**config.mk**
```make
export PLATFORM = asap7
export DESIGN_NAME = mux4_rr_arbiter
export DESIGN_NICKNAME = d
export VERILOG_FILES = /design/src/rtl/mux4_rr_arbiter.sv
export SDC_FILE = /design/constraint.sdc
export NUM_CORES = 1
export LEC_CHECK = 0
export ABC_AREA = 0
export BUFFER_PORTS_ARGS = -buffer_cell BUFx2_ASAP7_75t_R
export CORE_MARGIN = 3
export CORE_UTILIZATION = 53
export CORNER = TC
export DETAILED_ROUTE_END_ITERATION = 6
export GPL_TIMING_DRIVEN = 1
export HOLD_SLACK_MARGIN = 6.0
export MAX_ROUTING_LAYER = M5
export PLACE_DENSITY = 0.8
export SETUP_SLACK_MARGIN = 5.0
export SLEW_MARGIN = 10
export SYNTH_ARGS = -nofsm -noshare
export SYNTH_HDL_FRONTEND = slang
export SYNTH_SLANG_ARGS = --single-unit
```
**constraint.sdc**
```tcl
# times in ps, capacitances in fF
create_clock -name clk -period 310 [get_ports clk]
set_clock_uncertainty 20 [all_clocks]
set_input_delay 93 -clock clk [delete_from_list [all_inputs] [get_ports clk]]
set_output_delay 93 -clock clk [all_outputs]
set_load 5 [all_outputs]
```
**src/rtl/mux4_rr_arbiter.sv**
```systemverilog
`default_nettype none
// +--------------------------------------------------------------------------+
// | mux4_rr_arbiter: round-robin grant of a shared 4:1 path, bounded bursts, |
// | single-entry valid/ready output register.          Revision: 1.0         |
// +--------------------------------------------------------------------------+
module mux4_rr_arbiter #(
  parameter int unsigned N    = 4,
  parameter int unsigned HOLD = 4
) (
  input  logic         clk,
  input  logic         rst,
  input  logic [3:0]   req_i,
  input  logic [N-1:0] a_i,
  input  logic [N-1:0] b_i,
  input  logic [N-1:0] c_i,
  input  logic [N-1:0] d_i,
  input  logic         ready_i,
  output logic [3:0]   gnt_o,
  output logic [1:0]   s_o,
  output logic [N-1:0] y_o,
  output logic         yv_o
);

  localparam int unsigned c_cnt_w = $clog2(HOLD + 1);
  localparam logic [c_cnt_w-1:0] c_hold    = c_cnt_w'(HOLD);
  localparam logic [c_cnt_w-1:0] c_cnt_one = c_cnt_w'(1);

  typedef enum logic [0:0] {
    ST_IDLE  = 1'b0,
    ST_GRANT = 1'b1
  } state_t;

  state_t               state_q, state_d;
  logic [1:0]           ptr_q, ptr_d;
  logic [c_cnt_w-1:0]   cnt_q, cnt_d;
  logic [3:0]           gnt_q, gnt_d;
  logic [1:0]           s_q, s_d;
  logic [N-1:0]         y_q, y_d;
  logic                 yv_q, yv_d;

  logic                 w_free;
  logic                 w_acc;
  logic [N-1:0]         w_sel;
  logic [1:0]           w_pick;
  logic                 w_found;
  logic [1:0]           w_idx;

  assign w_free = !yv_q || ready_i;
  assign w_acc  = (state_q == ST_GRANT) && req_i[s_q] && w_free;

  always_comb begin
    w_sel = a_i;
    case (s_q)
      2'd0:    w_sel = a_i;
      2'd1:    w_sel = b_i;
      2'd2:    w_sel = c_i;
      default: w_sel = d_i;
    endcase
  end

  // First requester at or after the pointer, wrapping modulo 4.
  always_comb begin
    w_found = 1'b0;
    w_pick  = ptr_q;
    w_idx   = ptr_q;
    for (int k = 0; k < 4; k++) begin
      w_idx = ptr_q + 2'(k);
      if (!w_found && req_i[w_idx]) begin
        w_found = 1'b1;
        w_pick  = w_idx;
      end
    end
  end

  always_comb begin
    state_d = state_q;
    ptr_d   = ptr_q;
    cnt_d   = cnt_q;
    gnt_d   = gnt_q;
    s_d     = s_q;
    y_d     = y_q;
    yv_d    = yv_q;

    case (state_q)
      ST_IDLE: begin
        if (|req_i) begin
          state_d = ST_GRANT;
          s_d     = w_pick;
          gnt_d   = 4'b0001 << w_pick;
          cnt_d   = '0;
        end
      end
      ST_GRANT: begin
        if (w_acc) begin
          cnt_d = cnt_q + c_cnt_one;
        end
        // S is left untouched on release so the mux stays steady while idle.
        if (!req_i[s_q] || (w_acc && (cnt_q + c_cnt_one == c_hold))) begin
          state_d = ST_IDLE;
          gnt_d   = 4'b0000;
          ptr_d   = s_q + 2'd1;
        end
      end
      default: begin
        state_d = ST_IDLE;
        gnt_d   = 4'b0000;
      end
    endcase

    if (w_acc) begin
      y_d  = w_sel;
      yv_d = 1'b1;
    end else if (ready_i) begin
      yv_d = 1'b0;
    end
  end

  always_ff @(posedge clk) begin
    if (rst) begin
      state_q <= ST_IDLE;
      ptr_q   <= 2'd0;
      cnt_q   <= '0;
      gnt_q   <= 4'b0000;
      s_q     <= 2'd0;
      y_q     <= '0;
      yv_q    <= 1'b0;
    end else begin
      state_q <= state_d;
      ptr_q   <= ptr_d;
      cnt_q   <= cnt_d;
      gnt_q   <= gnt_d;
      s_q     <= s_d;
      y_q     <= y_d;
      yv_q    <= yv_d;
    end
  end

  assign gnt_o = gnt_q;
  assign s_o   = s_q;
  assign y_o   = y_q;
  assign yv_o  = yv_q;

endmodule
`default_nettype wire

```
==> results of run 1 <==
==> worst reg2reg max path, stage delays in order (launching register included) <==
cell	delay [ps]
DFFHQNx1	86
OA211x2	66
OR3x1	35
OR5x1	52
NAND3x1	15
==> how the worst max path moves through the flow <==
stage	from	endpoint	slack, ps	depth (start not counted)
floorplan	req_i[2]	cnt_q[1]	6	6
global placement	req_i[0]	cnt_q[1]	2	6
detailed placement	req_i[0]	cnt_q[1]	-1	6
CTS	s_o[0]	s_o[0]	15	2
global route	s_o[0]	s_o[0]	9	2
finish	s_o[0]	s_o[0]	16	2
==> layout make-up <==
| cell class | count | area, sq um |
|---|---|---|
| Multi-Input combinational cell | 91 | 9.81 |
| Fill cell | 172 | 9.23 |
| Sequential cell | 17 | 4.96 |
| Timing Repair Buffer | 46 | 3.60 |
| Inverter | 26 | 1.27 |
| Tap cell | 40 | 1.17 |
| Clock buffer | 4 | 0.292 |
==> flip-flops by register name, indices dropped and copies added (netlist names) <==
signal	cells
state_q	1
y_o	4
yv_o	1
ptr_q	2
gnt_o	4
s_o	2
cnt_q	3
==> routing by layer <==
layer  share of wire, %  GRT usage [%]
M2                   31           5.85
M3                   48           6.80
M4                  9.5           1.81
M5                   11           2.57
M6                    0              -
M7                    0              -
==> cells in the mapped netlist (all sizes together), types with 3 or more instances <==
cell type	n
BUF	10
DFFHQN	17
OAI21	7
OR3	3
AO21	4
AND3	3
NAND2	15
NOR2	5
OR4	3
NOR3	4
OA21	6
AND2	8
INV	26
OA211	20
==> report_power, final <==
part	leakage (nW)	switching [mW]	internal, mW
Sequential	3.80	0.00777	0.0757
Combinational	13.6	0.0435	0.0410
Clock	0.273	0.0196	0.0132
==> logic make-up (layout without fill, tap and decap cells) <==
| logic type | Yosys count | in the layout | share of synthesized area [%] |
|---|---|---|---|
| buffers and inverters | 36 | 76 | 13.9 |
| DFF | 17 | 17 | 28.9 |
| xor gates and xnor gates | 1 | 1 | 0.935 |
| and+or+nand+nor | 46 | 46 | 26.5 |
| AOI/OAI and AO/OA | 44 | 44 | 29.8 |
==> metrics by stage <==
stage | hold slack, ps | TNS (ps) | power (mW) | setup WS, ps | instances
floorplan | 52.9 | 0 | 0.152 | 5.91 | 144
global placement | 46.9 | 0 | 0.170 | 2.17 | 220
detailed placement | 47.7 | -1.04 | 0.171 | -1.04 | 220
CTS | 38.5 | 0 | 0.202 | 15.2 | 224
global route | 36.7 | 0 | 0.208 | 9.39 | 224
finish | 39.3 | 0 | 0.201 | 16.2 | 224
==> impl_results.md, run 1 <==
* WP data required at 197 ps
* Total global-route track usage at 4.51%
* Placement Cell Area at 20.8 sq um
* Worst hold path endpoint: gnt_o[0]
* Slowest stage cell, crit path: DFFHQNx1
* M3 wire len at between 150 and 200 um
* Slew Limit Fails at 0
* Leakage at 17.7 nW
* Share of cells above drive strength 1 at 48.4%
* Die Ht at 11.7 um
* Buf/Inv on CP at 2
* Share of the synthesized area in the top cell type at between 20% and 30%
* Hold-fix buffers at CTS at 0
* Worst slew margin at 69.0%
* R2R depth at 4
* DRC Markers at 0
* Cts bufs inserted at 3
* Hold Crit Depth at 2
* Clock latency on the worst-skew pair at 45 ps
* WS Path Type: reg -> out
* Status: finished clean
* Reg-to-Reg Start: s_o[0]
* Final min period at 294 ps
* Critical path endpoint category: output port
* Commonest non-fill, non-tap cells in the layout: BUFx2 (37), INVx1 (23), OA211x2 (20)
* Max H-tree Level at 1
* CP Max Fanout at 7
* Final non-filler cell area at 21.1 sq um
* #FFs+latches synth at 17
* Max-cap viol count at 0
* Global route total overflow at 0
* 1st-iter DRT viols at 33
* Slew @ Worst Pin at 99.2 ps
* Die ar. at 137 sq um
* Vias in the first global route at 1299
* Flop-to-flop setup slack at 24 ps
* Number of I/O port buffers at 33
* Commonest non-fill, non-tap cell in the layout: BUFx2
* Final setup viols at 0
* Post-layout nets at 208
* Mean post-synth cell area at around 0.12 sq um
* Worst-path clk slew at 29 ps
* Synth Net Count at 167
* Placeable Area at 30.3 sq um
* Initial core utilization at 56.5%
* Longest Clk Path Bufs at 2
* Post-Synthesis Cell Area at between 15 and 20 sq um
* DR WL/cell at 1.74 um
* Max IR drop VDD at ~6.2 mV
* Synth top area cells: DFFHQNx1 (29%), OA211x2 (14%), NAND2x1 (7.7%)
* Max Freq at 3400 MHz
* Crit path max-delay family: flip-flops
* RR Endpoint: cnt_q[1]
* First-pass GRT wire length at 605 um
* Post-CTS repair timing setup buffer count at 0
* CP max stage delay at 89 ps
* Pin count of the biggest net entering global routing at 18
* Worst hold path startpoint: rst
* CTS resizes at 0
* Asr flop ratio synth at 0%
* Worst-path cell chain: INVx8 > BUFx2
* CTS tree: done
* Period utilization at 94.8%
* Final ANT Viol Nets at 0
* Vias/cell at 6.29
* Num rows at 20
* RSZ-0062 raised after global routing: false
* Post-DP HPWL at 334 um
* Cells after synthesis at 144
* Power Dens Cells at 9510 mW/mm^2
* WL final at 390 um
* RD Place Congestion at 0.516
* Sequential fraction of the synthesis area at 28.9%
* Root Buffer: BUFx2
* Critical path arrival at ~180 ps
* M2 WL at 121 um
* Yosys top cell by area: DFFHQNx1
* Yosys warnings at 1
* M4 routed WL at roughly 37 um
* Final Hold Fails at 0
* Clock sinks at 17
* Hold Crit Class: in -> reg
* Yosys cell types at 30
* Pre-antenna DRT Iters at 3
* Critical Path Start Type: flip-flop
* Utilization after layout at 69.6%
* Ant diodes at 0
* Die Wd at 11.7 um
* Ports at 34
* Routed vias at 1409
* P&R area growth vs syn at 23.0%
* Most used DFF post-synth: DFFHQNx1
No activity file was read; power rests on OpenSTA's default activity.
==> run 2, diff against run 1 <==
--- a/config.mk
+++ b/config.mk
@@ -8,13 +8,14 @@
 export ABC_AREA = 0
 export BUFFER_PORTS_ARGS = -buffer_cell BUFx2_ASAP7_75t_R
 export CORE_MARGIN = 3
-export CORE_UTILIZATION = 53
+export CORE_UTILIZATION = 55
 export CORNER = TC
+export CTS_BUF_LIST = BUFx8_ASAP7_75t_R
 export DETAILED_ROUTE_END_ITERATION = 6
 export GPL_TIMING_DRIVEN = 1
 export HOLD_SLACK_MARGIN = 6.0
 export MAX_ROUTING_LAYER = M5
-export PLACE_DENSITY = 0.8
+export PLACE_DENSITY = 0.83
 export SETUP_SLACK_MARGIN = 5.0
 export SLEW_MARGIN = 10
 export SYNTH_ARGS = -nofsm -noshare
==> run 2 against run 1 <==
  * Routed wire length up 4.4%
  * Die area shrank 1.8%
  * Sequential share of layout area fell by 0.15 points
  * Non-clock buffer count is 1 lower
  * Total power increased by 11%
  * Fmax decreased by 0.46%
  * Worst hold slack improved by 5.3 ps
  * Critical path depth did not move
  * Global-route usage rose by 0.41 points
  * Cell count fell by 1.3%
  * Critical endpoint unchanged
  * Largest cell class unchanged
==> impl_results.md, run 2 (synthesis gave the netlist of run 1 again) <==
* Utilization after layout at 75.1%
* Status: finished clean
* DR WL/cell at 1.84 um
* Max H-tree Level at 1
* Critical path arrival at 182 ps
* Post-CTS repair timing setup buffer count at 0
* WL final at 407 um
* Number of I/O port buffers at 33
* Routed vias at 1391
* 1st-iter DRT viols at 34
* Ant diodes at 0
* P&R area growth vs syn at 23.8%
* Slew Limit Fails at 0
* CTS resizes at 0
* Hold-fix buffers at CTS at 0
* Setup crit start: s_o[0]
* Pre-antenna DRT Iters at 3
* Filler instances at roughly 160
* Die ar. at roughly 130 sq um
* Power Dens Cells at 10500 mW/mm^2
* Clock sinks at 17
* RSZ-0062 raised after global routing: false
* RR Endpoint: cnt_q[1]
* Critical path endpoint category: output port
* Flop-to-flop setup slack at 18 ps
* CTS tree: done
* RD Place Congestion at 0.523
* Post-DP HPWL at 338 um
* Hold Crit Class: in -> reg
* Max IR drop VDD at 6.35 mV
* Worst-path clk slew at 14 ps
* Max-cap viol count at 0
* Initial core utilization at 60.7%
* Hold Crit Depth at 2
* R2R depth at 4
* Leakage at around 18 nW
* Worst hold path startpoint: rst
* Final ANT Viol Nets at 0
* Worst hold margin at 44.6 ps
* Vias/cell at 6.29
* Longest Clk Path Bufs at 2
* Placeable Area at 28.3 sq um
* Pin count of the biggest net entering global routing at 19
* Final min period at 295 ps
* M3 wire len at approximately 190 um
* Vias in the first global route at 1398
* Commonest non-fill, non-tap cells in the layout: BUFx2 (33), INVx1 (24), OA211x2 (20)
* Post-layout nets at 207
* Cts bufs inserted at 3
* Clock latency on the worst-skew pair at 44 ps
* Total global-route track usage at 4.91%
* WP data required at 197 ps
* Max Freq at 3390 MHz
* Worst slew margin at 69.5%
* M4 routed WL at around 58 um
* CP Max Fanout at 7
* Die Ht at 11.6 um
* Final setup viols at 0
* Final Hold Fails at 0
* Die Wd at 11.6 um
* Slew @ Worst Pin at between 90 and 100 ps
* Worst hold path endpoint: gnt_o[0]
* Period utilization at 95.2%
* Num rows at 19
* First-pass GRT wire length at 665 um
* M2 WL at 128 um
* Share of cells above drive strength 1 at 47.5%
* WS Path Type: reg -> out
* DRC Markers at 0
* Fin cells at 221
* Critical Path Start Type: flip-flop
* Global route total overflow at 0
* Post-placement cell count at ~220
* Root Buffer: BUFx8
* Reg-to-Reg Start: s_o[0]
* Commonest non-fill, non-tap cell in the layout: BUFx2
* Ports at 34
run 2: cell count changes in the layout (fill, tap and decap cells not counted):
| cell | before | now |
|---|---|---|
| BUFx2 | 37 | 33 |
| BUFx3 | 12 | 11 |
| BUFx8 | 0 | 3 |
| INVx1 | 23 | 24 |
run 2: area by class of cell:
| type | instances | area [sq um] | share of cell area [%] |
|---|---|---|---|
| clock buffers | 3 | 0.525 | 2.47 |
| flip-flops and latches | 17 | 4.96 | 23.4 |
| inverters | 26 | 1.27 | 5.98 |
| clock inverters | 1 | 0.0437 | 0.206 |
| multi-input cells | 91 | 9.81 | 46.2 |
| repair buffers | 45 | 3.51 | 16.6 |
| well taps | 38 | 1.11 | 5.22 |
run 2: per-layer routing:
metal  vias up  share of wire, %  global-route usage (%)
M4          22                14                    2.73
M1         569                 -                       -
M7           -                 0                       -
M3          80                47                    7.51
M6           0                 0                       -
M5           0               7.1                    1.81
M2         720                31                    6.48
run 2: worst max-delay path, stage by stage, from the launching register on:
cell and delay [ps]:
DFFHQNx1 89, INVx8 16, BUFx2 31
run 2: metrics by stage:
stage / setup TNS [ps] / instance area, sq um / worst slack (ps) / power (mW)
finish: 0 / 21.2 / 14.8 / 0.223
global route: 0 / 21.2 / 10.5 / 0.231
CTS: 0 / 21.2 / 15.6 / 0.224
detailed placement: -6.08 / 20.7 / -6.08 / 0.170
global placement: -1.63 / 20.7 / -1.63 / 0.168
floorplan: 0 / 17.2 / 5.91 / 0.152
run 2: how the worst max path moves through the flow:
| stage | endpoint | depth (start not counted) |
|---|---|---|
| floorplan | cnt_q[1] | 6 |
| global placement | cnt_q[1] | 6 |
| detailed placement | cnt_q[1] | 6 |
| CTS | s_o[0] | 2 |
| global route | s_o[0] | 2 |
| finish | s_o[0] | 2 |
run 2: where the power goes:
| part | internal [mW] | switching, mW |
|---|---|---|
| sequential | 0.0766 | 0.00800 |
| clock | 0.0335 | 0.0219 |
| combinational | 0.0398 | 0.0434 |
==> run 3, diff against run 2 <==
--- a/config.mk
+++ b/config.mk
@@ -8,14 +8,14 @@
 export ABC_AREA = 0
 export BUFFER_PORTS_ARGS = -buffer_cell BUFx2_ASAP7_75t_R
 export CORE_MARGIN = 3
-export CORE_UTILIZATION = 55
+export CORE_UTILIZATION = 53
 export CORNER = TC
-export CTS_BUF_LIST = BUFx8_ASAP7_75t_R
+export CTS_BUF_LIST = BUFx16f_ASAP7_75t_R
 export DETAILED_ROUTE_END_ITERATION = 6
 export GPL_TIMING_DRIVEN = 1
 export HOLD_SLACK_MARGIN = 6.0
 export MAX_ROUTING_LAYER = M5
-export PLACE_DENSITY = 0.83
+export PLACE_DENSITY = 0.8
 export SETUP_SLACK_MARGIN = 5.0
 export SLEW_MARGIN = 10
 export SYNTH_ARGS = -nofsm -noshare
==> run 3 against run 2 <==
  * Global-route usage shrank 0.29 points
  * Routed wire length decreased by 0.49%
  * Via count is 1.4% higher
  * Critical endpoint is now cnt_q[1]
==> impl_results.md, run 3 (synthesis gave the netlist of run 1 again) <==
* Final Hold Fails at 0
* CTS tree: done
* M4 routed WL at 36 um
* WP data required at 312 ps
* Number of I/O port buffers at 33
* Pin count of the biggest net entering global routing at 18
* Critical path arrival at 283 ps
* Longest Clk Path Bufs at 2
* RD Place Congestion at 0.516
* Final ANT Viol Nets at 0
* Worst-path clk slew at 9 ps
* CP max stage delay at 80 ps
* Worst hold margin at 47.9 ps
* Max Freq at 3560 MHz
* Final min period at 281 ps
* Internal at between 0.15 and 0.2 mW
* Post-CTS repair timing setup buffer count at 0
* Cts bufs inserted at 3
* Filler instances at 165
* Share of cells above drive strength 1 at a little under half
* Register area at 4.96 sq um
* Global route total overflow at 0
* Post-DP HPWL at about 330 um
* Slowest stage cell, crit path: DFFHQNx1
* CTS resizes at 0
* Combinational Power Share at 32.3%
* Leakage at 19.0 nW
* 1st-iter DRT viols at 55
* Status: finished clean
* Ports at 34
* Placeable Area at 30.3 sq um
* WS Path Type: reg -> reg
* Vias in the first global route at roughly 1300
* Max IR drop VDD at 9.32 mV
* Sw Ratio at between 20% and 30%
* Max-cap viol count at 0
* Die ar. at 137 sq um
* Die Wd at 11.7 um
* Die Ht at 11.7 um
* Vias/cell at between 6 and 7
* Total global-route track usage at 4.63%
* Final non-filler cell area at 21.8 sq um
* Power Dens Cells at 12100 mW/mm^2
* M2 WL at approximately 130 um
* Critical path endpoint category: flip-flop
* Routed vias at 1411
* First-pass GRT wire length at 630 um
* Switching power at 0.0776 mW
* M3 wire len at 199 um
* Clock latency on the worst-skew pair at roughly 36 ps
* CP Max Fanout at 5
* Post-layout nets at 208
* WL final at between 400 and 500 um
* Period utilization at around 91%
* Slew Limit Fails at 0
* Ant diodes at 0
* Post-placement cell count at between 200 and 250
* DRC Markers at 0
* Hold Crit Class: reg -> reg
* DR WL/cell at 1.81 um
* Root Buffer: BUFx16f
* Max H-tree Level at 1
* Hold-fix buffers at CTS at 0
* Multi-input gate area at 9.81 sq um
* Initial core utilization at between 50% and 60%
* RSZ-0062 raised after global routing: false
* Pre-antenna DRT Iters at 2
* Num rows at 20
* Placement Cell Area at about 21 sq um
* Commonest non-fill, non-tap cell in the layout: BUFx2
* Commonest non-fill, non-tap cells in the layout: BUFx2 (33), INVx1 (24), OA211x2 (20)
* Clock power frac at 35.4%
* Critical Path Start Type: flip-flop
* Clock sinks at 17
* Fin cells at 224
* Final setup viols at 0
* Worst-path cell chain: OA211x2 > OR3x1 > OR5x1 > NAND3x1
* Slew @ Worst Pin at 102 ps
* Setup WS pre-CTS at -1.04 ps
* P&R area growth vs syn at 27.2%
* Worst slew margin at roughly 68%
* Sequential power share at 32.3%
* PnR worst setup slack at 29.0 ps
[run 3: changes by cell type in the layout (fill, tap and decap cells not counted)]
cell / change
BUFx16f: +3
BUFx3: +1
BUFx8: -3
[run 3: final timing paths]
check	slack (ps)	end	cells past startpoint	startpoint
setup / recovery	29	cnt_q[1]	4	s_o[0]
setup reg to reg	29	cnt_q[1]	4	s_o[0]
hold / removal	48	gnt_o[2]	2	gnt_o[2]
hold reg to reg	48	gnt_o[2]	2	gnt_o[2]
[run 3: layer usage]
metal	up-vias	share of wire, %	GRT usage, %
M2	743	31	6.10
M3	70	49	7.11
M5	0	10	2.39
M4	27	8.9	1.81
M6	0	0	-
M1	571	-	-
M7	-	0	-
[run 3: area by class of cell]
type | count | share of cell area [%]
inverters | 26 | 5.82
well taps | 40 | 5.35
clock buffers | 3 | 4.41
clock inverters | 1 | 0.201
flip-flops and latches | 17 | 22.7
multi-input cells | 91 | 45.0
repair buffers | 46 | 16.5
[run 3: power groups by stage]
stage	logic [mW]	registers, mW	clock network, mW
floorplan	0.0695	0.0826	0
global placement	0.0837	0.0862	0
detailed placement	0.0848	0.0864	0
CTS	0.0855	0.0851	0.0930
global route	0.0890	0.0854	0.0959
finish	0.0850	0.0850	0.0933
[run 3: through the flow]
stage / util [%] / TNS (ps) / total power, mW
2_1_floorplan: - / 0 / 0.152
3_3_place_gp: 68.6 / 0 / 0.170
3_5_place_dp: 68.6 / -1.04 / 0.171
4_1_cts: 71.9 / 0 / 0.264
5_1_grt: 71.9 / 0 / 0.270
6_report: 71.9 / 0 / 0.263
[run 3: critical path, delay by kind of cell, from the launching register on]
kind / cells / cell delay, ps
AO/OA/AOI/OAI: 1 / 65
flip-flops: 1 / 80
AND/OR/NAND/NOR: 3 / 101
